### src/rtl/la_pkg.sv
// la_pkg: shared state encoding and AXIS tuser bit positions for the logic-analyzer RLE capture
package la_pkg;
  localparam logic [1:0] ST_IDLE  = 2'd0;
  localparam logic [1:0] ST_ARMED = 2'd1;
  localparam logic [1:0] ST_RUN   = 2'd2;
  localparam logic [1:0] ST_FLUSH = 2'd3;
  localparam int TU_DROP  = 0;
  localparam int TU_FIRST = 1;
endpackage

### src/rtl/la_sync_fifo.sv
// la_sync_fifo: single-clock show-ahead FIFO; a write into a full FIFO succeeds when a read happens in the same cycle
module la_sync_fifo #(
  parameter int pWIDTH = 35,
  parameter int pDEPTH = 16,
  localparam int AW = $clog2(pDEPTH)
) (
  input  logic              i_clk,
  input  logic              i_rst_n,
  input  logic              i_wr,
  input  logic [pWIDTH-1:0] i_wdata,
  input  logic              i_rd,
  output logic [pWIDTH-1:0] o_rdata,
  output logic              o_full,
  output logic              o_empty,
  output logic [AW:0]       o_level
);
  logic [pWIDTH-1:0] r_mem [pDEPTH];
  logic [AW-1:0]     r_wp, r_rp;
  logic [AW:0]       r_level;
  logic              w_rd, w_wr;
  assign o_empty = r_level == '0;
  assign o_full  = r_level == (AW+1)'(pDEPTH);
  assign o_level = r_level;
  assign w_rd    = i_rd & ~o_empty;
  assign w_wr    = i_wr & (~o_full | w_rd);
  // Gate the head word so outputs read as zero while empty, including right after reset.
  assign o_rdata = o_empty ? '0 : r_mem[r_rp];
  always_ff @(posedge i_clk or negedge i_rst_n)
    if (!i_rst_n) begin
      r_wp    <= '0;
      r_rp    <= '0;
      r_level <= '0;
    end else begin
      if (w_wr) r_wp <= r_wp + 1'b1;
      if (w_rd) r_rp <= r_rp + 1'b1;
      r_level <= r_level + (AW+1)'(w_wr) - (AW+1)'(w_rd);
    end
  always_ff @(posedge i_clk)
    if (w_wr) r_mem[r_wp] <= i_wdata;
endmodule

### src/rtl/la_rle_capture.sv
// la_rle_capture: triggered run-length capture of masked probe samples into {count,data} AXI-Stream words
module la_rle_capture
  import la_pkg::*;
#(
  parameter int pDATA_WIDTH = 24,
  parameter int pCNT_WIDTH  = 8,
  parameter int pFIFO_DEPTH = 16
) (
  input  logic                            axi_clk,
  input  logic                            axi_reset_n,
  input  logic                            cfg_enable,
  input  logic                            cfg_flush,
  input  logic [pDATA_WIDTH-1:0]          cfg_mask,
  input  logic [pDATA_WIDTH-1:0]          cfg_trig_val,
  input  logic [pDATA_WIDTH-1:0]          cfg_trig_mask,
  input  logic [pDATA_WIDTH-1:0]          up_la_data,
  output logic [pCNT_WIDTH+pDATA_WIDTH-1:0] m_tdata,
  output logic                            m_tvalid,
  input  logic                            m_tready,
  output logic                            m_tlast,
  output logic [1:0]                      m_tuser,
  output logic                            la_hpri_req,
  output logic [15:0]                     drop_count,
  output logic [1:0]                      la_state
);
  localparam int WW = pCNT_WIDTH + pDATA_WIDTH;
  localparam int FW = WW + 3;
  localparam int AW = $clog2(pFIFO_DEPTH);
  localparam logic [pCNT_WIDTH-1:0] MAX = '1;
  logic [1:0]             r_state;
  logic [pDATA_WIDTH-1:0] r_val;
  logic [pCNT_WIDTH-1:0]  r_cnt;
  logic                   r_first, r_dropf, r_hpri;
  logic [15:0]            r_drop_cnt;
  logic [pDATA_WIDTH-1:0] w_s;
  logic                   w_trig, w_stop, w_brk, w_fl, w_push, w_drop, w_pop, w_space;
  logic                   w_full, w_empty;
  logic [AW:0]            w_level, w_level_nxt;
  logic [FW-1:0]          w_wdata, w_rdata;
  logic [1:0]             w_user;
  assign w_s     = up_la_data & cfg_mask;
  assign w_trig  = ((up_la_data ^ cfg_trig_val) & cfg_trig_mask) == '0;
  assign w_stop  = ~cfg_enable | cfg_flush;
  assign w_pop   = m_tvalid & m_tready;
  assign w_space = ~w_full | w_pop;
  // A run breaks on a new value or when the count field is saturated.
  assign w_brk   = (r_state == ST_RUN) & ~w_stop & ((w_s != r_val) | (r_cnt == MAX));
  assign w_fl    = r_state == ST_FLUSH;
  assign w_push  = (w_brk | w_fl) & w_space;
  assign w_drop  = w_brk & ~w_space;
  always_comb begin
    w_user           = '0;
    w_user[TU_DROP]  = r_dropf;
    w_user[TU_FIRST] = r_first;
  end
  assign w_wdata     = {r_cnt, r_val, w_fl, w_user};
  assign w_level_nxt = w_level + (AW+1)'(w_push) - (AW+1)'(w_pop);
  la_sync_fifo #(.pWIDTH(FW), .pDEPTH(pFIFO_DEPTH)) u_fifo (
    .i_clk   (axi_clk),
    .i_rst_n (axi_reset_n),
    .i_wr    (w_push),
    .i_wdata (w_wdata),
    .i_rd    (m_tready),
    .o_rdata (w_rdata),
    .o_full  (w_full),
    .o_empty (w_empty),
    .o_level (w_level)
  );
  assign m_tvalid    = ~w_empty;
  assign m_tdata     = w_rdata[FW-1:3];
  assign m_tlast     = w_rdata[2];
  assign m_tuser     = w_rdata[1:0];
  assign la_hpri_req = r_hpri;
  assign drop_count  = r_drop_cnt;
  assign la_state    = r_state;
  always_ff @(posedge axi_clk or negedge axi_reset_n)
    if (!axi_reset_n) begin
      r_state    <= ST_IDLE;
      r_val      <= '0;
      r_cnt      <= '0;
      r_first    <= 1'b0;
      r_dropf    <= 1'b0;
      r_hpri     <= 1'b0;
      r_drop_cnt <= '0;
    end else begin
      r_hpri <= w_level_nxt >= (AW+1)'(pFIFO_DEPTH / 2);
      case (r_state)
        ST_IDLE:  if (cfg_enable) r_state <= ST_ARMED;
        ST_ARMED:
          if (!cfg_enable) r_state <= ST_IDLE;
          else if (w_trig) begin
            r_state    <= ST_RUN;
            r_val      <= w_s;
            r_cnt      <= pCNT_WIDTH'(1);
            r_drop_cnt <= '0;
            r_first    <= 1'b1;
            r_dropf    <= 1'b0;
          end
        ST_RUN:
          if (w_stop) r_state <= ST_FLUSH;
          else if (w_brk) begin
            r_val <= w_s;
            r_cnt <= pCNT_WIDTH'(1);
          end else r_cnt <= r_cnt + 1'b1;
        default:  if (w_space) r_state <= ST_IDLE;
      endcase
      if (w_push) begin
        r_first <= 1'b0;
        r_dropf <= 1'b0;
      end
      if (w_drop) begin
        r_dropf <= 1'b1;
        if (r_drop_cnt != 16'hFFFF) r_drop_cnt <= r_drop_cnt + 1'b1;
      end
    end
endmodule

### config.mk
export PLATFORM = asap7
export DESIGN_NAME = la_rle_capture
export DESIGN_NICKNAME = d
export VERILOG_FILES = /design/src/rtl/la_pkg.sv /design/src/rtl/la_sync_fifo.sv /design/src/rtl/la_rle_capture.sv
export SDC_FILE = /design/constraint.sdc
export NUM_CORES = 1
export LEC_CHECK = 0
export BUFFER_PORTS_ARGS = -buffer_cell BUFx4_ASAP7_75t_R
export CAP_MARGIN = 20
export CORE_MARGIN = 1
export CORE_UTILIZATION = 44
export CORNER = BC
export DETAILED_ROUTE_END_ITERATION = 7
export HOLD_SLACK_MARGIN = 5.0
export SYNTH_ARGS = -nofsm -noshare
export SYNTH_HDL_FRONTEND = slang
export SYNTH_SLANG_ARGS = --single-unit
### constraint.sdc
# times in ps, capacitances in fF
create_clock -name axi_clk -period 316 [get_ports axi_clk]
set_clock_uncertainty 15 [all_clocks]
set_input_delay 0 -clock axi_clk [delete_from_list [all_inputs] [get_ports axi_clk]]
set_output_delay 0 -clock axi_clk [all_outputs]
set_load 1 [all_outputs]
### asap7_excerpts/config.mk
# Some lines of asap7/config.mk
# A value set with ?= is a default, which the design's own settings replace.
export DONT_USE_CELLS          = *x1p*_ASAP7* *xp*_ASAP7*
export DONT_USE_CELLS          += SDF* ICG*
export IO_PLACER_H             ?= M4
export IO_PLACER_V             ?= M5
export MIN_ROUTING_LAYER       ?= M2
export MIN_CLK_ROUTING_LAYER   ?= M4
export MAX_ROUTING_LAYER       ?= M7
### asap7_excerpts/tech.lef
# Some lines of asap7/lef/asap7_tech_1x_201209.lef
LAYER M1
  TYPE ROUTING ;
  DIRECTION VERTICAL ;
  PITCH 0.036 ;
  WIDTH 0.018 ;
END M1
LAYER M2
  TYPE ROUTING ;
  DIRECTION HORIZONTAL ;
  WIDTH 0.018 ;
  PITCH 0.045 0.036 ;
END M2
LAYER M3
  TYPE ROUTING ;
  DIRECTION VERTICAL ;
  PITCH 0.036 ;
  WIDTH 0.018 ;
END M3
LAYER M4
  TYPE ROUTING ;
  DIRECTION HORIZONTAL ;
  PITCH 0.048 ;
  WIDTH 0.024 ;
END M4
LAYER M5
  TYPE ROUTING ;
  DIRECTION VERTICAL ;
  PITCH 0.048 ;
  WIDTH 0.024 ;
END M5
LAYER M6
  TYPE ROUTING ;
  DIRECTION HORIZONTAL ;
  PITCH 0.064 ;
  WIDTH 0.032 ;
END M6
LAYER M7
  TYPE ROUTING ;
  DIRECTION VERTICAL ;
  PITCH 0.064 ;
  WIDTH 0.032 ;
  TYPE ROUTING ;
  DIRECTION VERTICAL ;
END M7
# Some lines of asap7/lef/asap7sc7p5t_28_R_1x_220121a.lef
SITE asap7sc7p5t
  CLASS CORE ;
  SIZE 0.054 BY 0.270 ;
END asap7sc7p5t
### asap7_excerpts/setRC.tcl
# Some lines of asap7/setRC.tcl
# kohm/um and fF/um, for estimates until the routed wires are extracted.
set_layer_rc -layer M2 -resistance 4.62311E-02 -capacitance 1.84542E-01
set_layer_rc -layer M3 -resistance 3.63251E-02 -capacitance 1.53955E-01
set_layer_rc -layer M4 -resistance 2.03083E-02 -capacitance 1.89434E-01
set_layer_rc -layer M5 -resistance 1.93005E-02 -capacitance 1.71593E-01
set_layer_rc -layer M6 -resistance 1.18619E-02 -capacitance 1.76146E-01
set_layer_rc -layer M7 -resistance 1.25311E-02 -capacitance 1.47030E-01
set_wire_rc -signal -resistance 3.23151E-02 -capacitance 1.73323E-01
set_wire_rc -clock -resistance 5.13971E-02 -capacitance 1.44549E-01
### asap7_excerpts/cells.lib
/* Parts of the Liberty data used for synthesis and timing (excerpt, values as in the source). It
   holds, for a selection of cell families, the type with the most total area after synthesis of run
   1. It also covers part of the worst setup path after layout of run 1. Some of that path's arcs
   have their delay table, with only the index points near the path's slews and loads. Further
   tables are examples, with their first few index points only. Units and nominal conditions, the
   same in each file, are given once. Other cells, attributes and tables are omitted. */
/* asap7/lib/NLDM/asap7sc7p5t_AO_RVT_FF_nldm_211120.lib.gz */
library (asap7sc7p5t_AO_RVT_FF_nldm_211120) {
  delay_model : table_lookup;
  capacitive_load_unit (1,ff);
  leakage_power_unit : "1pW";
  time_unit : "1ps";
  voltage_unit : "1V";
  input_threshold_pct_fall : 50;
  input_threshold_pct_rise : 50;
  nom_temperature : 0;
  nom_voltage : 0.77;
  output_threshold_pct_fall : 50;
  output_threshold_pct_rise : 50;
  slew_lower_threshold_pct_fall : 10;
  slew_lower_threshold_pct_rise : 10;
  slew_upper_threshold_pct_fall : 90;
  slew_upper_threshold_pct_rise : 90;
  operating_conditions (PVT_0P77V_0C) {
    process : 1;
    temperature : 0;
    voltage : 0.77;
  }
  cell (AOI21x1_ASAP7_75t_R) {
    area : 0.11664;
    leakage_power () {
      value : 80.7926;
    }
    pin (Y) {
      direction : output;
      function : "(!A1 * !B) + (!A2 * !B)";
    }
    pin (A1) {
      direction : input;
      capacitance : 1.23979;
      rise_capacitance : 1.22328;
      fall_capacitance : 1.23979;
    }
    pin (A2) {
      direction : input;
      capacitance : 1.08977;
      rise_capacitance : 1.08884;
      fall_capacitance : 1.08977;
    }
    pin (B) {
      direction : input;
      capacitance : 1.24162;
      rise_capacitance : 1.24162;
      fall_capacitance : 1.23913;
    }
  }
}
/* asap7/lib/NLDM/asap7sc7p5t_INVBUF_RVT_FF_nldm_220122.lib.gz */
library (asap7sc7p5t_INVBUF_RVT_FF_nldm_211120) {
  lu_table_template (delay_template_7x7_x1) {
    variable_1 : input_net_transition;
    variable_2 : total_output_net_capacitance;
  }
  cell (BUFx4_ASAP7_75t_R) {
    area : 0.10206;
    pin (Y) {
      direction : output;
      function : "A";
      timing () {
        related_pin : "A";
        timing_sense : positive_unate;
        timing_type : combinational;
        cell_rise (delay_template_7x7_x1) {
          index_1 ("10, 20, 40");
          index_2 ("2.88, 5.76, 11.52");
          values ( \
            "19.4929, 22.2241, 26.7628", \
            "22.6094, 25.2545, 29.7397", \
            "27.7883, 30.476, 35.002" \
          );
        }
      }
    }
    pin (A) {
      direction : input;
      capacitance : 0.581966;
      rise_capacitance : 0.581966;
      fall_capacitance : 0.581489;
    }
  }
  cell (BUFx6f_ASAP7_75t_R) {
    area : 0.1458;
    pin (Y) {
      direction : output;
      function : "A";
      timing () {
        related_pin : "A";
        timing_sense : positive_unate;
        timing_type : combinational;
        cell_fall (delay_template_7x7_x1) {
          index_1 ("10, 20, 40, 80");
          index_2 ("46.08, 92.16");
          values ( \
            "31.841, 50.0699", \
            "34.9128, 53.1437", \
            "39.6808, 57.9089", \
            "46.4456, 64.7215" \
          );
        }
      }
    }
    pin (A) {
      direction : input;
      capacitance : 1.33316;
      rise_capacitance : 1.33316;
      fall_capacitance : 1.32962;
    }
  }
  cell (INVx1_ASAP7_75t_R) {
    area : 0.04374;
    pin (Y) {
      direction : output;
      function : "!A";
      timing () {
        related_pin : "A";
        timing_sense : negative_unate;
        timing_type : combinational;
        cell_rise (delay_template_7x7_x1) {
          index_1 ("10, 20");
          index_2 ("0.72, 1.44");
          values ( \
            "6.61307, 8.77241", \
            "8.68634, 11.5546" \
          );
        }
      }
    }
    pin (A) {
      direction : input;
      capacitance : 0.683716;
      rise_capacitance : 0.683678;
      fall_capacitance : 0.683716;
    }
  }
}
/* asap7/lib/NLDM/asap7sc7p5t_OA_RVT_FF_nldm_211120.lib.gz */
library (asap7sc7p5t_OA_RVT_FF_nldm_211120) {
  lu_table_template (delay_template_7x7_x1) {
    variable_1 : input_net_transition;
    variable_2 : total_output_net_capacitance;
  }
  cell (OA21x2_ASAP7_75t_R) {
    area : 0.10206;
    pin (Y) {
      direction : output;
      function : "(A1 * B) + (A2 * B)";
      timing () {
        related_pin : "A2";
        timing_sense : positive_unate;
        timing_type : combinational;
        cell_rise (delay_template_7x7_x1) {
          index_1 ("5, 10");
          index_2 ("1.44, 2.88");
          values ( \
            "15.2143, 17.7537", \
            "16.5926, 19.1316" \
          );
        }
      }
    }
    pin (A1) {
      direction : input;
      capacitance : 0.618357;
      rise_capacitance : 0.61012;
      fall_capacitance : 0.618357;
    }
    pin (A2) {
      direction : input;
      capacitance : 0.64849;
      rise_capacitance : 0.64849;
      fall_capacitance : 0.648421;
    }
    pin (B) {
      direction : input;
      capacitance : 0.636321;
      rise_capacitance : 0.636321;
      fall_capacitance : 0.629252;
    }
  }
}
/* asap7/lib/NLDM/asap7sc7p5t_SIMPLE_RVT_FF_nldm_211120.lib.gz */
library (asap7sc7p5t_SIMPLE_RVT_FF_nldm_250407) {
  lu_table_template (delay_template_7x7) {
    variable_1 : input_net_transition;
    variable_2 : total_output_net_capacitance;
  }
  cell (AND2x2_ASAP7_75t_R) {
    area : 0.08748;
    cell_leakage_power : 91.3895;
    leakage_power () {
      value : 91.3895;
    }
    pin (Y) {
      direction : output;
      function : "(A * B)";
    }
    pin (A) {
      direction : input;
      capacitance : 0.565527;
      rise_capacitance : 0.565527;
      fall_capacitance : 0.554236;
    }
    pin (B) {
      direction : input;
      capacitance : 0.577011;
      rise_capacitance : 0.576139;
      fall_capacitance : 0.577011;
    }
  }
  cell (OR3x1_ASAP7_75t_R) {
    area : 0.08748;
    pin (Y) {
      direction : output;
      function : "(A) + (B) + (C)";
      timing () {
        related_pin : "A";
        timing_sense : positive_unate;
        timing_type : combinational;
        cell_fall (delay_template_7x7) {
          index_1 ("80, 160, 320");
          index_2 ("1.44, 2.88, 5.76");
          values ( \
            "35.8486, 40.2492, 47.8224", \
            "46.103, 50.6897, 58.3465", \
            "62.4705, 67.4788, 75.4555" \
          );
        }
      }
    }
    pin (A) {
      direction : input;
      capacitance : 0.653695;
      rise_capacitance : 0.653695;
      fall_capacitance : 0.652467;
    }
    pin (B) {
      direction : input;
      capacitance : 0.613187;
      rise_capacitance : 0.60146;
      fall_capacitance : 0.613187;
    }
    pin (C) {
      direction : input;
      capacitance : 0.646268;
      rise_capacitance : 0.633163;
      fall_capacitance : 0.646268;
    }
  }
}
/* asap7/lib/NLDM/asap7sc7p5t_SEQ_RVT_FF_nldm_220123.lib */
library (asap7sc7p5t_SEQ_RVT_FF_nldm_220123) {
  lu_table_template (delay_template_7x7) {
    variable_1 : input_net_transition;
    variable_2 : total_output_net_capacitance;
  }
  power_lut_template (passive_power_template_7x1) {
    variable_1 : input_transition_time;
  }
  cell (DFFASRHQNx1_ASAP7_75t_R) {
    area : 0.37908;
    pin (QN) {
      direction : output;
      function : "IQN";
      timing () {
        related_pin : "CLK";
        timing_sense : non_unate;
        timing_type : rising_edge;
        cell_fall (delay_template_7x7) {
          index_1 ("10, 20, 40");
          index_2 ("1.44, 2.88");
          values ( \
            "41.9779, 48.2945", \
            "44.7739, 51.0991", \
            "48.9207, 55.2367" \
          );
        }
      }
    }
    pin (CLK) {
      direction : input;
      capacitance : 0.503152;
      rise_capacitance : 0.503152;
      fall_capacitance : 0.502958;
    }
    pin (D) {
      direction : input;
      capacitance : 0.623429;
      rise_capacitance : 0.623429;
      fall_capacitance : 0.620511;
    }
    pin (RESETN) {
      direction : input;
      capacitance : 0.802909;
      rise_capacitance : 0.802909;
      fall_capacitance : 0.800303;
    }
    pin (SETN) {
      direction : input;
      capacitance : 1.16446;
      rise_capacitance : 1.16211;
      fall_capacitance : 1.16446;
    }
    ff (IQN,IQNN) {
      clear : "!SETN";
      clocked_on : "CLK";
      next_state : "!D";
      preset : "!RESETN";
    }
  }
  cell (DFFHQNx1_ASAP7_75t_R) {
    area : 0.2916;
    leakage_power () {
      value : 150.698;
    }
    pin (QN) {
      direction : output;
      function : "IQN";
    }
    pin (CLK) {
      direction : input;
      capacitance : 0.52201;
      rise_capacitance : 0.517449;
      fall_capacitance : 0.52201;
      internal_power () {
        when : "(!D * !QN)";
        fall_power (passive_power_template_7x1) {
          index_1 ("5, 10");
          values ( \
            "0.729938, 0.724046" \
          );
        }
      }
    }
    pin (D) {
      direction : input;
      capacitance : 0.62135;
      rise_capacitance : 0.62135;
      fall_capacitance : 0.619256;
    }
    ff (IQN,IQNN) {
      clocked_on : "CLK";
      next_state : "!D";
    }
  }
}
After elaboration in Yosys (flattened, before gate mapping). Memories as Yosys holds them, arrays and structs flattened. Index checks and enable logic that the tools add are counted.

Memory bits (writable): 560. Logic and storage cells: 101. Register bits: 66. Output and inout port bits: 55. Memories kept: 1. Input port bits: 101.

Reduce and logical (&&, ||, !) cells: 16. $add $sub $neg: 8. Order comparisons: 1. Muxes and demuxes: 33. Bitwise operators: 18. Equality and inequality tests: 14.

Memory list: u_fifo.r_mem (words 16, width 35, read ports 1, clocked after Yosys merged registers in 0, wr ports 1, RTL line la_sync_fifo.sv:17) `logic [pWIDTH-1:0] r_mem [pDEPTH];`.

Operators with widths (number): 24-bit 2-to-1 mux (4); 16-bit 2-to-1 mux (5); 24-bit bitwise AND (2); 24-bit one-hot mux with 2 select lines (1); 35-bit 2-to-1 mux (1); 8-bit 2-to-1 mux (4); 24-bit zero test (1); 24-bit != test (1); 24-bit XOR (1); 16-bit by 1-bit adder with 16-bit output (second input constant) (1); 16-bit != test (second input constant) (1); 8-bit one-hot mux with 2 select lines (1); 2-bit != test (second input constant) (6); 1-bit 2-to-1 mux (11); 5-bit by 1-bit adder with 5-bit output (2); 2-bit 2-to-1 mux (5); 5-bit by 1-bit subtractor with 5-bit output (2); 3-bit nonzero test (3); 4-bit by 1-bit adder with 4-bit output (second input constant) (2); 8-bit by 1-bit adder with 8-bit output (second input constant) (1); 8-bit equality test (second input constant) (1); 4-bit AND reduction (2); 2-bit nonzero test (4); 1-bit bitwise AND (6); other kinds (13) (22).

Logic depth before layout (Yosys ltp). Gate-level depths: netlist of run 1.

Depth after elaboration: 10. Gate-level depth with buffers: 14.

By module. From an unflattened synthesis of run 1, not the netlist that was laid out.

Cell total of the unflattened synthesis: 3245. Area, all modules: 433.668 sq um.

Modules (own cells, without submodules): la_sync_fifo (cells an instance 2779, area an instance 371.848 sq um, instances 1, sequential area each 168.224 sq um); la_rle_capture (cells an instance 466, area an instance 61.819 sq um, instances 1, sequential area each 20.091 sq um).

Worst setup path after synthesis of run 1. OpenSTA, ideal clock, no wires.

Path kind: register to register. From: register r_val[4]. To: register r_hpri (netlist: la_hpri_req). Stages on the path, launching flop included: 15. Slack: -46.6 ps. Arrival time: 332.8 ps. Clock period less this slack: 362.6 ps. Buffers on the path: 2. Setup time: 14.7 ps. Cells stage by stage: DFFASRHQNx1 BUFx4f AND3x1 OR4x1 OR5x1 OR5x1 BUFx6f NAND2x1 OR2x2 FAx1 INVx1 OR4x1 OA21x2 XOR2x2 AO21x1.

Cells in the longest elaborated chain, start to end: 8.

Ends and longest elaborated chain: start: declaration (RTL line la_rle_capture.sv:31) `logic [pDATA_WIDTH-1:0] r_val;`; start signal: assignment (RTL line la_rle_capture.sv:93) `r_val <= w_s;`; start signal: assignment (RTL line la_rle_capture.sv:102) `r_val <= w_s;`; 24-bit != test (RTL line la_rle_capture.sv:47) `assign w_brk = (r_state == ST_RUN) & ~w_stop & ((w_s != r_val) | (r_cnt == MAX));`; 1-bit bitwise OR (RTL line la_rle_capture.sv:47); 1-bit bitwise AND (RTL line la_rle_capture.sv:47); 1-bit bitwise OR (RTL line la_rle_capture.sv:49) `assign w_push = (w_brk | w_fl) & w_space;`; 1-bit bitwise AND (RTL line la_rle_capture.sv:49); 5-bit by 1-bit adder with 5-bit output (RTL line la_rle_capture.sv:57) `assign w_level_nxt = w_level + (AW+1)'(w_push) - (AW+1)'(w_pop);`; 5-bit by 1-bit subtractor with 5-bit output (RTL line la_rle_capture.sv:57); 5-bit by 4-bit greater-or-equal comparator with 1-bit output (RTL line la_rle_capture.sv:86) `r_hpri <= w_level_nxt >= (AW+1)'(pFIFO_DEPTH / 2);`; end signal: assignment (RTL line la_rle_capture.sv:86); end: declaration (RTL line la_rle_capture.sv:33) `logic r_first, r_dropf, r_hpri;`.

Every way passes these cells. A chain may end at the register's enable or synchronous reset.

Worst setup path in the final report of run 1.
From: register u_fifo.r_rp[3]. To: output port m_tuser[0].

Cells in the longest elaborated chain, start to end: 2.

Ends and longest elaborated chain: start: declaration (RTL line la_sync_fifo.sv:18) `logic [AW-1:0] r_wp, r_rp;`; start signal: assignment (RTL line la_sync_fifo.sv:35) `if (w_rd) r_rp <= r_rp + 1'b1;`; memory 16 x 35 bit; 35-bit 2-to-1 mux (RTL line la_sync_fifo.sv:27) `assign o_rdata = o_empty ? '0 : r_mem[r_rp];`; end: declaration (RTL line la_rle_capture.sv:21) `output logic [1:0] m_tuser,`.

Every way passes these cells.

Use of the excerpt's cells after synthesis of run 1.
Cells by type: DFFHQNx1 (number 560, area 163.296 sq um); AOI21x1 (number 367, area 42.807 sq um); AND2x2 (number 441, area 38.579 sq um); OA21x2 (number 319, area 32.557 sq um); DFFASRHQNx1 (number 66, area 25.019 sq um); INVx1 (number 333, area 14.565 sq um); OR3x1 (number 112, area 9.798 sq um); BUFx6f (number 19, area 2.770 sq um); other types (29) (number 1380, area 131.993 sq um); all cells (number 3597, area 461.384 sq um).

Cell delays on the worst setup path of the routed design of run 1. Extracted parasitics: loads include the wires, and delays are computed at the effective capacitance, not at the whole load.

Path kind: register to output. Clock arrival at the launching flip-flop: 74.3 ps.

Arcs: DFFASRHQNx1 (timing arc CLK->QN, transitions rise->fall, input wire delay 0.0 ps, slew at the input 13.9 ps, load capacitance 1.60 fF, cell delay 43.7 ps); BUFx6f (timing arc A->Y, transitions fall->fall, input wire delay 0.2 ps, slew at the input 20.2 ps, load capacitance 77.07 fF, cell delay 26.0 ps); OR3x1 (timing arc A->Y, transitions fall->fall, input wire delay 91.3 ps, slew at the input 288.4 ps, load capacitance 1.78 fF, cell delay 60.3 ps); INVx1 (timing arc A->Y, transitions fall->rise, input wire delay 0.3 ps, slew at the input 18.6 ps, load capacitance 0.76 fF, cell delay 8.5 ps); OA21x2 (timing arc A2->Y, transitions rise->rise, input wire delay 0.1 ps, slew at the input 9.8 ps, load capacitance 1.78 fF, cell delay 17.0 ps); BUFx4 (timing arc A->Y, transitions rise->rise, input wire delay 0.4 ps, slew at the input 12.0 ps, load capacitance 1.34 fF, cell delay 18.7 ps).

Arrival time: 341.0 ps. Required time: 301.0 ps. Slack: -40.0 ps.

==> results.md, run 1 <==
* Utilization after layout at 0.5318
* Critical path type: register to output pin
* Max_cap viols at 0
* Fraction of layout cells with a size suffix above 1 at 0.4741
* Via density per instance at 7.915
* Combined area of all synthesized cells at 461.4 µm²
* DRC at 0
* Final setup margin at -39.97 ps
* Reg-to-reg setup timing slack at -23 ps
* Die outline area at 0.001182 mm²
* Fraction of post-synthesis cell area in the top cell type by area at 0.3539
* Maximum number of pins on one net before global-route repair at 72
* Yosys synthesis warning count at 1
* Crit-path max FO at 71
* Cell at the root of the clock tree: BUFx8
* Kind of start point of the critical path: register
* Dominant cells by area after synthesis: DFFHQNx1 35%, AOI21x1 9.3%, AND2x2 8.4%, NAND2x1 7.8%, OA21x2 7.1%
* Area Growth Syn to Fin at 19.78%
* Via count of the first global-routing pass at 29790
* Area fraction in compound gates after synthesis at 0.2556
* Gate Count Post-Synth at 3597
* Htree depth at 2
* Commonest non-fill, non-tap cell in the layout: DFFHQNx1
* Total routing usage reported by global routing at 0.1312
* Arr. time, crit path at 341 ps
* Clock transition at path regs at 16 ps
* Final period utilization at 1.127
* Combinational family with the most area after synthesis: compound AO/OA/AOI/OAI gates
* Remaining max-slew budget at the tightest pin at 0.06029
* Distinct cells, synth at 37
* Sum of overflow across all layers after global routing at 0
* Leak pwr at 0.4328 µW
* Post-Route Setup TNS at -3715 ps
* Dpl hpwl at 8158 µm
* Number of slew-limit violations in the final report at 0
* Gp weighted congestion at 0.5657
* Total detailed-routing wirelength at 13770 µm
* Number of endpoints failing setup at the final stage at 419
* Proportion of synthesized chip area in sequential cells at 0.4082
* Number of CTS-inserted buffers at 35
* # diodes at 0
* Final hold violations at 0
* Amount of wire on M3 after detailed routing at 6734 µm
* Initial cell density of the core at 0.4439
* Detailed-route via count at 35530
* Violated checks: negative setup slack
* Register bit total from synthesis at 626
* Slew at the pin closest to its max-slew limit at 300.7 ps
* Critical Path End Type: output pin
* Area of the core at 0.001039 mm²
* TritonCTS clock tree: done
* Total number of nets in the final design at 4267
* Worst path required time at 301 ps
* Count of routing violations after the opening detailed-route iteration at 610
* Average footprint of a synthesized cell at 0.1283 µm²
* Max clock buf depth at 3
* Xor-xnor portion of the synthesized cell area at 0.01529
* Tmin final at 356.0 ps
* Clk sinks at 626
* Basic-gate share of the synthesized area counting and, or, nand and nor cells at 0.2306
* Count of standard-cell rows at 119
* Number of I/O pins at 156
* IO buf count at 155
* Result of the run: complete, but fails checks
* Fraction of registers with async set or reset after synthesis at 0.1054
* Post-synthesis cell type with the largest combined area: DFFHQNx1
* Remaining antenna violation count after routing at 0
* Routed length on M2 at 5263 µm
* Pwr dens at 18270 mW/mm²
* Most frequent cells in the layout: 560 x DFFHQNx1, 411 x AND2x2, 367 x AOI21x1
* F_max at 2809 MHz
* Worst vdd rail ir drop at 13.25 mV
* Die Span Y at 34.38 µm
* Per-cell routed wire length at 3.068 µm
* Latest clock arrival within the worst-skew pair at 76 ps
* Detailed Routing Iterations Pass 1 at 4
* First-pass GRT wire length at 19060 µm
* Hold Crit Class: input pin to asynchronous set/reset pin
* Top FF cell, synth: DFFHQNx1
* Area share of fa/ha/maj cells after synthesis at 0.0004424
* Unrepaired setup endpoints after global routing: true
* Sum of M4 wire segment lengths after detailed routing at 1570 µm
* Die Wd at 34.38 µm
## state kept, by name, summed over array words and instances, names as in the netlist
signal,flops
u_fifo.r_wp,4
r_first,1
la_hpri_req,1
u_fifo.r_rp,4
u_fifo.o_level,5
r_val,24
u_fifo.r_mem,560
la_state,2
r_cnt,8
drop_count,16
r_dropf,1
## final cells by class
cell class	instances	area (µm²)
clock inverter	10	1.371
fill	5343	486.6
tap	298	8.690
multi-input combinational	2314	238.1
tie	66	2.887
inverter	333	14.76
sequential	626	188.3
timing repair buffer	789	84.49
clock buffer	53	14.03
## repair_timing
item,in CTS,in global routing
setup endpoints to repair,346,515
hold buffers,286,0
endpoints found under the hold margin,129,0
gates resized for setup,199,169
gates cloned,47,32
pin swaps,37,46
setup buffers,39,26
## cells by family after synthesis
| logic type | Yosys count |
|---|---|
| and+or+nand+nor | 1186 |
| AOI/OAI and AO/OA | 1081 |
| buffers and inverters | 658 |
| DFF | 626 |
| xor gates and xnor gates | 44 |
| adders and majority gates | 1 |
| other | 1 |
## path summary, 6_finish.rpt
| kind | end | startpoint | cells after the start |
|---|---|---|---|
| max | m_tuser[0] | u_fifo.r_rp[3] | 5 |
| min | drop_count[10] | axi_reset_n | 6 |
| max reg2reg | u_fifo.r_mem[5][0] | r_val[0] | 11 |
| min reg2reg | u_fifo.r_mem[10][20] | u_fifo.r_mem[10][20] | 1 |
| max in group asynchronous | r_cnt[0] | axi_reset_n | 6 |
| min in group axi_clk | r_val[23] | cfg_mask[23] | 9 |
## critical path, stage by stage, from the launching register on
cell and delay [ps]:
DFFASRHQNx1 44, BUFx6f 26, OR3x1 60, INVx1 9, OA21x2 17, BUFx4 19
## metal layers
metal / GRT usage / vias to the layer above / share of wire
M7: 0 / - / 0
M6: 0 / 0 / 0.000073
M5: 0.01324 / 2 / 0.015
M4: 0.02854 / 182 / 0.11
M3: 0.2719 / 2236 / 0.49
M2: 0.3228 / 20180 / 0.38
M1: - / 12930 / -
## synth_stat cells (8+ instances only)
| cell type | n |
|---|---|
| INVx1 | 333 |
| NAND2x2 | 8 |
| OR4x1 | 16 |
| AND3x1 | 117 |
| AO21x1 | 149 |
| DFFHQNx1 | 560 |
| AOI21x1 | 367 |
| OR2x2 | 9 |
| AND2x2 | 441 |
| NOR2x1 | 19 |
| AO22x1 | 17 |
| DFFASRHQNx1 | 66 |
| BUFx3 | 82 |
| OR5x1 | 12 |
| AND4x1 | 31 |
| OA21x2 | 319 |
| XOR2x2 | 34 |
| BUFx6f | 19 |
| BUFx2 | 210 |
| NAND2x1 | 410 |
| XNOR2x2 | 10 |
| OAI21x1 | 9 |
| BUFx4f | 14 |
| OR3x1 | 112 |
| OA211x2 | 212 |
## metrics by stage
stage	hold WS [ps]	setup WS [ps]	power, µW	std cells	instance area (µm²)
global placement	11.49	-9.968	6880	3996	485.0
floorplan	-31.90	-29.96	5992	3662	464.3
global route	6.501	-43.04	10310	4489	552.6
detailed placement	10.34	-10.45	6879	3996	485.0
CTS	5.227	-15.65	9933	4431	539.2
finish	8.404	-39.97	10100	4489	552.6
## where the power goes
group	internal, µW	leakage (µW)	switching, µW
logic	2560	0.333	2140
clock network	1270	0.0146	1140
registers	2950	0.0853	32.8
No activity file was read; power rests on OpenSTA's default activity.
==> inputs of run 2 (changes only) <==
--- a/config.mk
+++ b/config.mk
@@ -14,4 +14,6 @@
 export HOLD_SLACK_MARGIN = 5.0
 export SYNTH_ARGS = -nofsm -noshare
 export SYNTH_HDL_FRONTEND = slang
+export SYNTH_HIERARCHICAL = 1
+export SYNTH_MINIMUM_KEEP_SIZE = 0
 export SYNTH_SLANG_ARGS = --single-unit
==> run 2 against run 1 <==
The flow still finishes with violations (negative setup slack). Synthesized area fell by 6.0%. Clock power fell by 2%. Non-clock buffer count fell by 1. Global-route usage fell by 1.3 points. Wire length fell by 11%. Critical path depth rose by 9. Clock-buffer cell count fell by 2. First-iteration DRC count rose by 43%. Largest power group is now registers.
==> results.md, run 2 <==
* Result of the run: complete, but fails checks (unchanged)
* Violated checks: negative setup slack (unchanged)
* Detailed-route via count at 32710 (was 35530)
* Kind of start point of the critical path: register (unchanged)
* Die outline area at 0.001115 mm² (was 0.001182 mm²)
* Total routing usage reported by global routing at 0.1178 (was 0.1312)
* DRC at 0 (unchanged)
* Yosys synthesis warning count at 33 (was 1)
* Dominant cells by area after synthesis: DFFHQNx1 38%, AO21x1 17%, NOR2x1 11%, DFFASRHQNx1 5.8%, AND2x2 4.7% (was DFFHQNx1 35%, AOI21x1 9.3%, AND2x2 8.4%, NAND2x1 7.8%, OA21x2 7.1%)
* Post-synthesis cell type with the largest combined area: DFFHQNx1 (unchanged)
* Die Span Y at 33.39 µm (was 34.38 µm)
* Hold Crit Class: input pin to asynchronous set/reset pin (unchanged)
* Crit-path max FO at 4 (was 71)
* Arr. time, crit path at 396 ps (was 341 ps)
* Pwr dens at 16260 mW/mm² (was 18270 mW/mm²)
* Count of standard-cell rows at 115 (was 119)
* Distinct cells, synth at 44 (was 37)
* Remaining max-slew budget at the tightest pin at 0.1294 (was 0.06029)
* First-pass GRT wire length at 16680 µm (was 19060 µm)
* Latest clock arrival within the worst-skew pair at 78 ps (was 76 ps)
* Fraction of layout cells with a size suffix above 1 at 0.4215 (was 0.4741)
* Dpl hpwl at 6693 µm (was 8158 µm)
* IO buf count at 155 (unchanged)
* Maximum number of pins on one net before global-route repair at 67 (was 72)
* Max_cap viols at 0 (unchanged)
* Post-Route Setup TNS at -13624 ps (was -3715 ps)
* Worst path required time at 355 ps (was 301 ps)
* Clk sinks at 626 (unchanged)
* TritonCTS clock tree: done (unchanged)
* Final setup margin at -40.32 ps (was -39.97 ps)
* Tmin final at 356.3 ps (was 356.0 ps)
* Combined area of all synthesized cells at 433.7 µm² (was 461.4 µm²)
* Leak pwr at 0.4017 µW (was 0.4328 µW)
* Fraction of post-synthesis cell area in the top cell type by area at 0.3765 (was 0.3539)
* Pre-CTS WS at -39.63 ps (was -10.45 ps)
* Clock transition at path regs at 14 ps (was 16 ps)
* Final hold violations at 0 (unchanged)
* Area of the core at 972.5 µm² (was 0.001039 mm²)
* Number of I/O pins at 156 (unchanged)
* Top FF cell, synth: DFFHQNx1 (unchanged)
* # diodes at 0 (unchanged)
* Area Growth Syn to Fin at 22.78% (was 19.78%)
* Number of slew-limit violations in the final report at 0 (unchanged)
* Startpoint of the most critical setup path: r_val[23] (was u_fifo.r_rp[3])
* List of most frequent post-synthesis cells: 818 x AO21x1, 560 x DFFHQNx1, 540 x NOR2x1, 231 x AND2x2, 182 x BUFx2 (was 560 x DFFHQNx1, 441 x AND2x2, 410 x NAND2x1, 367 x AOI21x1, 333 x INVx1)
* F_max at 2806 MHz (was 2809 MHz)
* Remaining antenna violation count after routing at 0 (unchanged)
* Final period utilization at 1.128 (was 1.127)
* Fraction of registers with async set or reset after synthesis at 0.1054 (unchanged)
* Per-cell routed wire length at 2.936 µm (was 3.068 µm)
* Worst R2R Start: r_val[23] (was r_val[0])
* Total number of nets in the final design at 3955 (was 4267)
* Initial cell density of the core at 0.4459 (was 0.4439)
* Worst vdd rail ir drop at 6.556 mV (was 13.25 mV)
* Number of CTS-inserted buffers at 35 (unchanged)
* RR Endpoint: u_fifo/o_level[4] (was u_fifo.r_mem[5][0])
* Most frequent cell after synthesis: AO21x1 (was DFFHQNx1)
* Average footprint of a synthesized cell at 0.1336 µm² (was 0.1283 µm²)
* Number of endpoints failing setup at the final stage at 595 (was 419)
* Commonest non-fill, non-tap cell in the layout: AO21x1 (was DFFHQNx1)
* Count of routing violations after the opening detailed-route iteration at 873 (was 610)
* Sum of overflow across all layers after global routing at 0 (unchanged)
* Reg-to-reg setup timing slack at -40 ps (was -23 ps)
* FF-to-FF path depth at 14 (was 11)
* Detailed Routing Iterations Pass 1 at 5 (was 4)
* Termination of the worst setup path: u_fifo/o_level[4] (was m_tuser[0])
* Post-layout power at 8660 µW (was 10100 µW)
* Register bit total from synthesis at 626 (unchanged)
* Max clock buf depth at 3 (unchanged)
* Most frequent cells in the layout: 818 x AO21x1, 560 x DFFHQNx1, 348 x NOR2x1 (was 560 x DFFHQNx1, 411 x AND2x2, 367 x AOI21x1)
* Htree depth at 2 (unchanged)
* Via density per instance at 7.862 (was 7.915)
* Critical Path End Type: register (was output pin)
* Gate Count Post-Synth at 3245 (was 3597)
* Critical path type: register to register (was register to output pin)
* Largest register FFs at 560 (unchanged)
* Die Wd at 33.39 µm (was 34.38 µm)
* Via count of the first global-routing pass at 28750 (was 29790)
* Register with the most flip-flops: u_fifo/r_mem (was u_fifo.r_mem)
* Gp weighted congestion at 0.5799 (was 0.5657)
* Unrepaired setup endpoints after global routing: true (unchanged)
* Cell at the root of the clock tree: BUFx8 (unchanged)
* Total detailed-routing wirelength at 12210 µm (was 13770 µm)
* Proportion of synthesized chip area in sequential cells at 0.4342 (was 0.4082)
* Slew at the pin closest to its max-slew limit at 278.6 ps (was 300.7 ps)
## run 2: cell types whose count changed after synthesis, moves of 131 or more
cell     previous run  this run
AO21x1            149       818
NOR2x1             19       540
NAND2x1           410        52
AOI21x1           367        18
OA21x2            319        43
INVx1             333        85
AND2x2            441       231
OA211x2           212        81
## run 2: stage by stage
step                instances  instance area, µm²  utilization  hold WS (ps)
floorplan                3309               437.4            -        -31.90
global placement         3681               458.3       0.4713         10.27
detailed placement       3681               458.3       0.4713         9.791
CTS                      4084               504.8       0.5191         5.581
global route             4160               532.4       0.5475         5.601
finish                   4160               532.4       0.5475         2.287
## run 2: worst min path at each step
| stage | startpoint | endpoint | cells after the start |
|---|---|---|---|
| 6_report | axi_reset_n | drop_count[0] | 6 |
| 5_1_grt | axi_reset_n | drop_count[0] | 6 |
| 4_1_cts | cfg_trig_mask[16] | drop_count[11] | 6 |
| 3_5_place_dp | axi_reset_n | drop_count[1] | 1 |
| 3_3_place_gp | axi_reset_n | drop_count[0] | 1 |
| 2_1_floorplan | axi_reset_n | drop_count[0] | 0 |
## run 2: what timing repair did
item	CTS	global route
pin swaps	19	25
cloned	38	44
gates resized for setup	106	353
setup buffers	26	39
hold buffers	284	0
endpoints found under the setup margin	599	611
endpoints found under the hold margin	136	0
## run 2: power by group
group	switching, µW	internal (µW)	total (µW)
clock network	1090	1280	2370
registers	105	3110	3220
logic	1580	1490	3070
total	2780	5880	8660
## run 2: metal layers
metal,up-vias,track usage,routed length (µm)
M7,-,0,0
M4,167,0.02821,1258
M3,2124,0.2420,5978
M6,0,0.0008848,7
M1,12190,-,-
M2,18220,0.2873,4749
M5,2,0.01455,220
## run 2: cell families (layout without fill, tap and decap cells)
logic type | count (synthesis) | in the layout | synth area share
AO/OA/AOI/OAI | 1133 | 1133 | 0.2550
other | 2 | 66 | 0.0002017
adder cells (fa/ha/maj) | 1 | 1 | 0.0004707
buffers and inverters | 374 | 930 | 0.06946
AND/OR/NAND/NOR | 1058 | 1065 | 0.2217
XOR/XNOR | 51 | 51 | 0.01886
flip-flops | 626 | 626 | 0.4342
## run 2: critical path, stage by stage (launching register included)
cell and delay, ps:
DFFASRHQNx1 51, AND3x1 17, OR4x1 24, OR5x1 35, OR5x1 36, NAND2x1 14, INVx2 13, AND3x1 15
NOR2x1 10, OR2x2 17, FAx1 19, INVx1 13, AND3x1 19, AO21x1 15, XNOR2x2 22
## run 2: layout make-up
cell class                 count  area [µm²]
tap                          288       8.398
inverter                      86       3.951
clock inverter                 5      0.4520
clock buffer                  51       14.23
sequential                   626       188.3
multi-input combinational   2250       229.8
tie                           66       2.887
fill                        4540       440.0
timing repair buffer         788       84.46
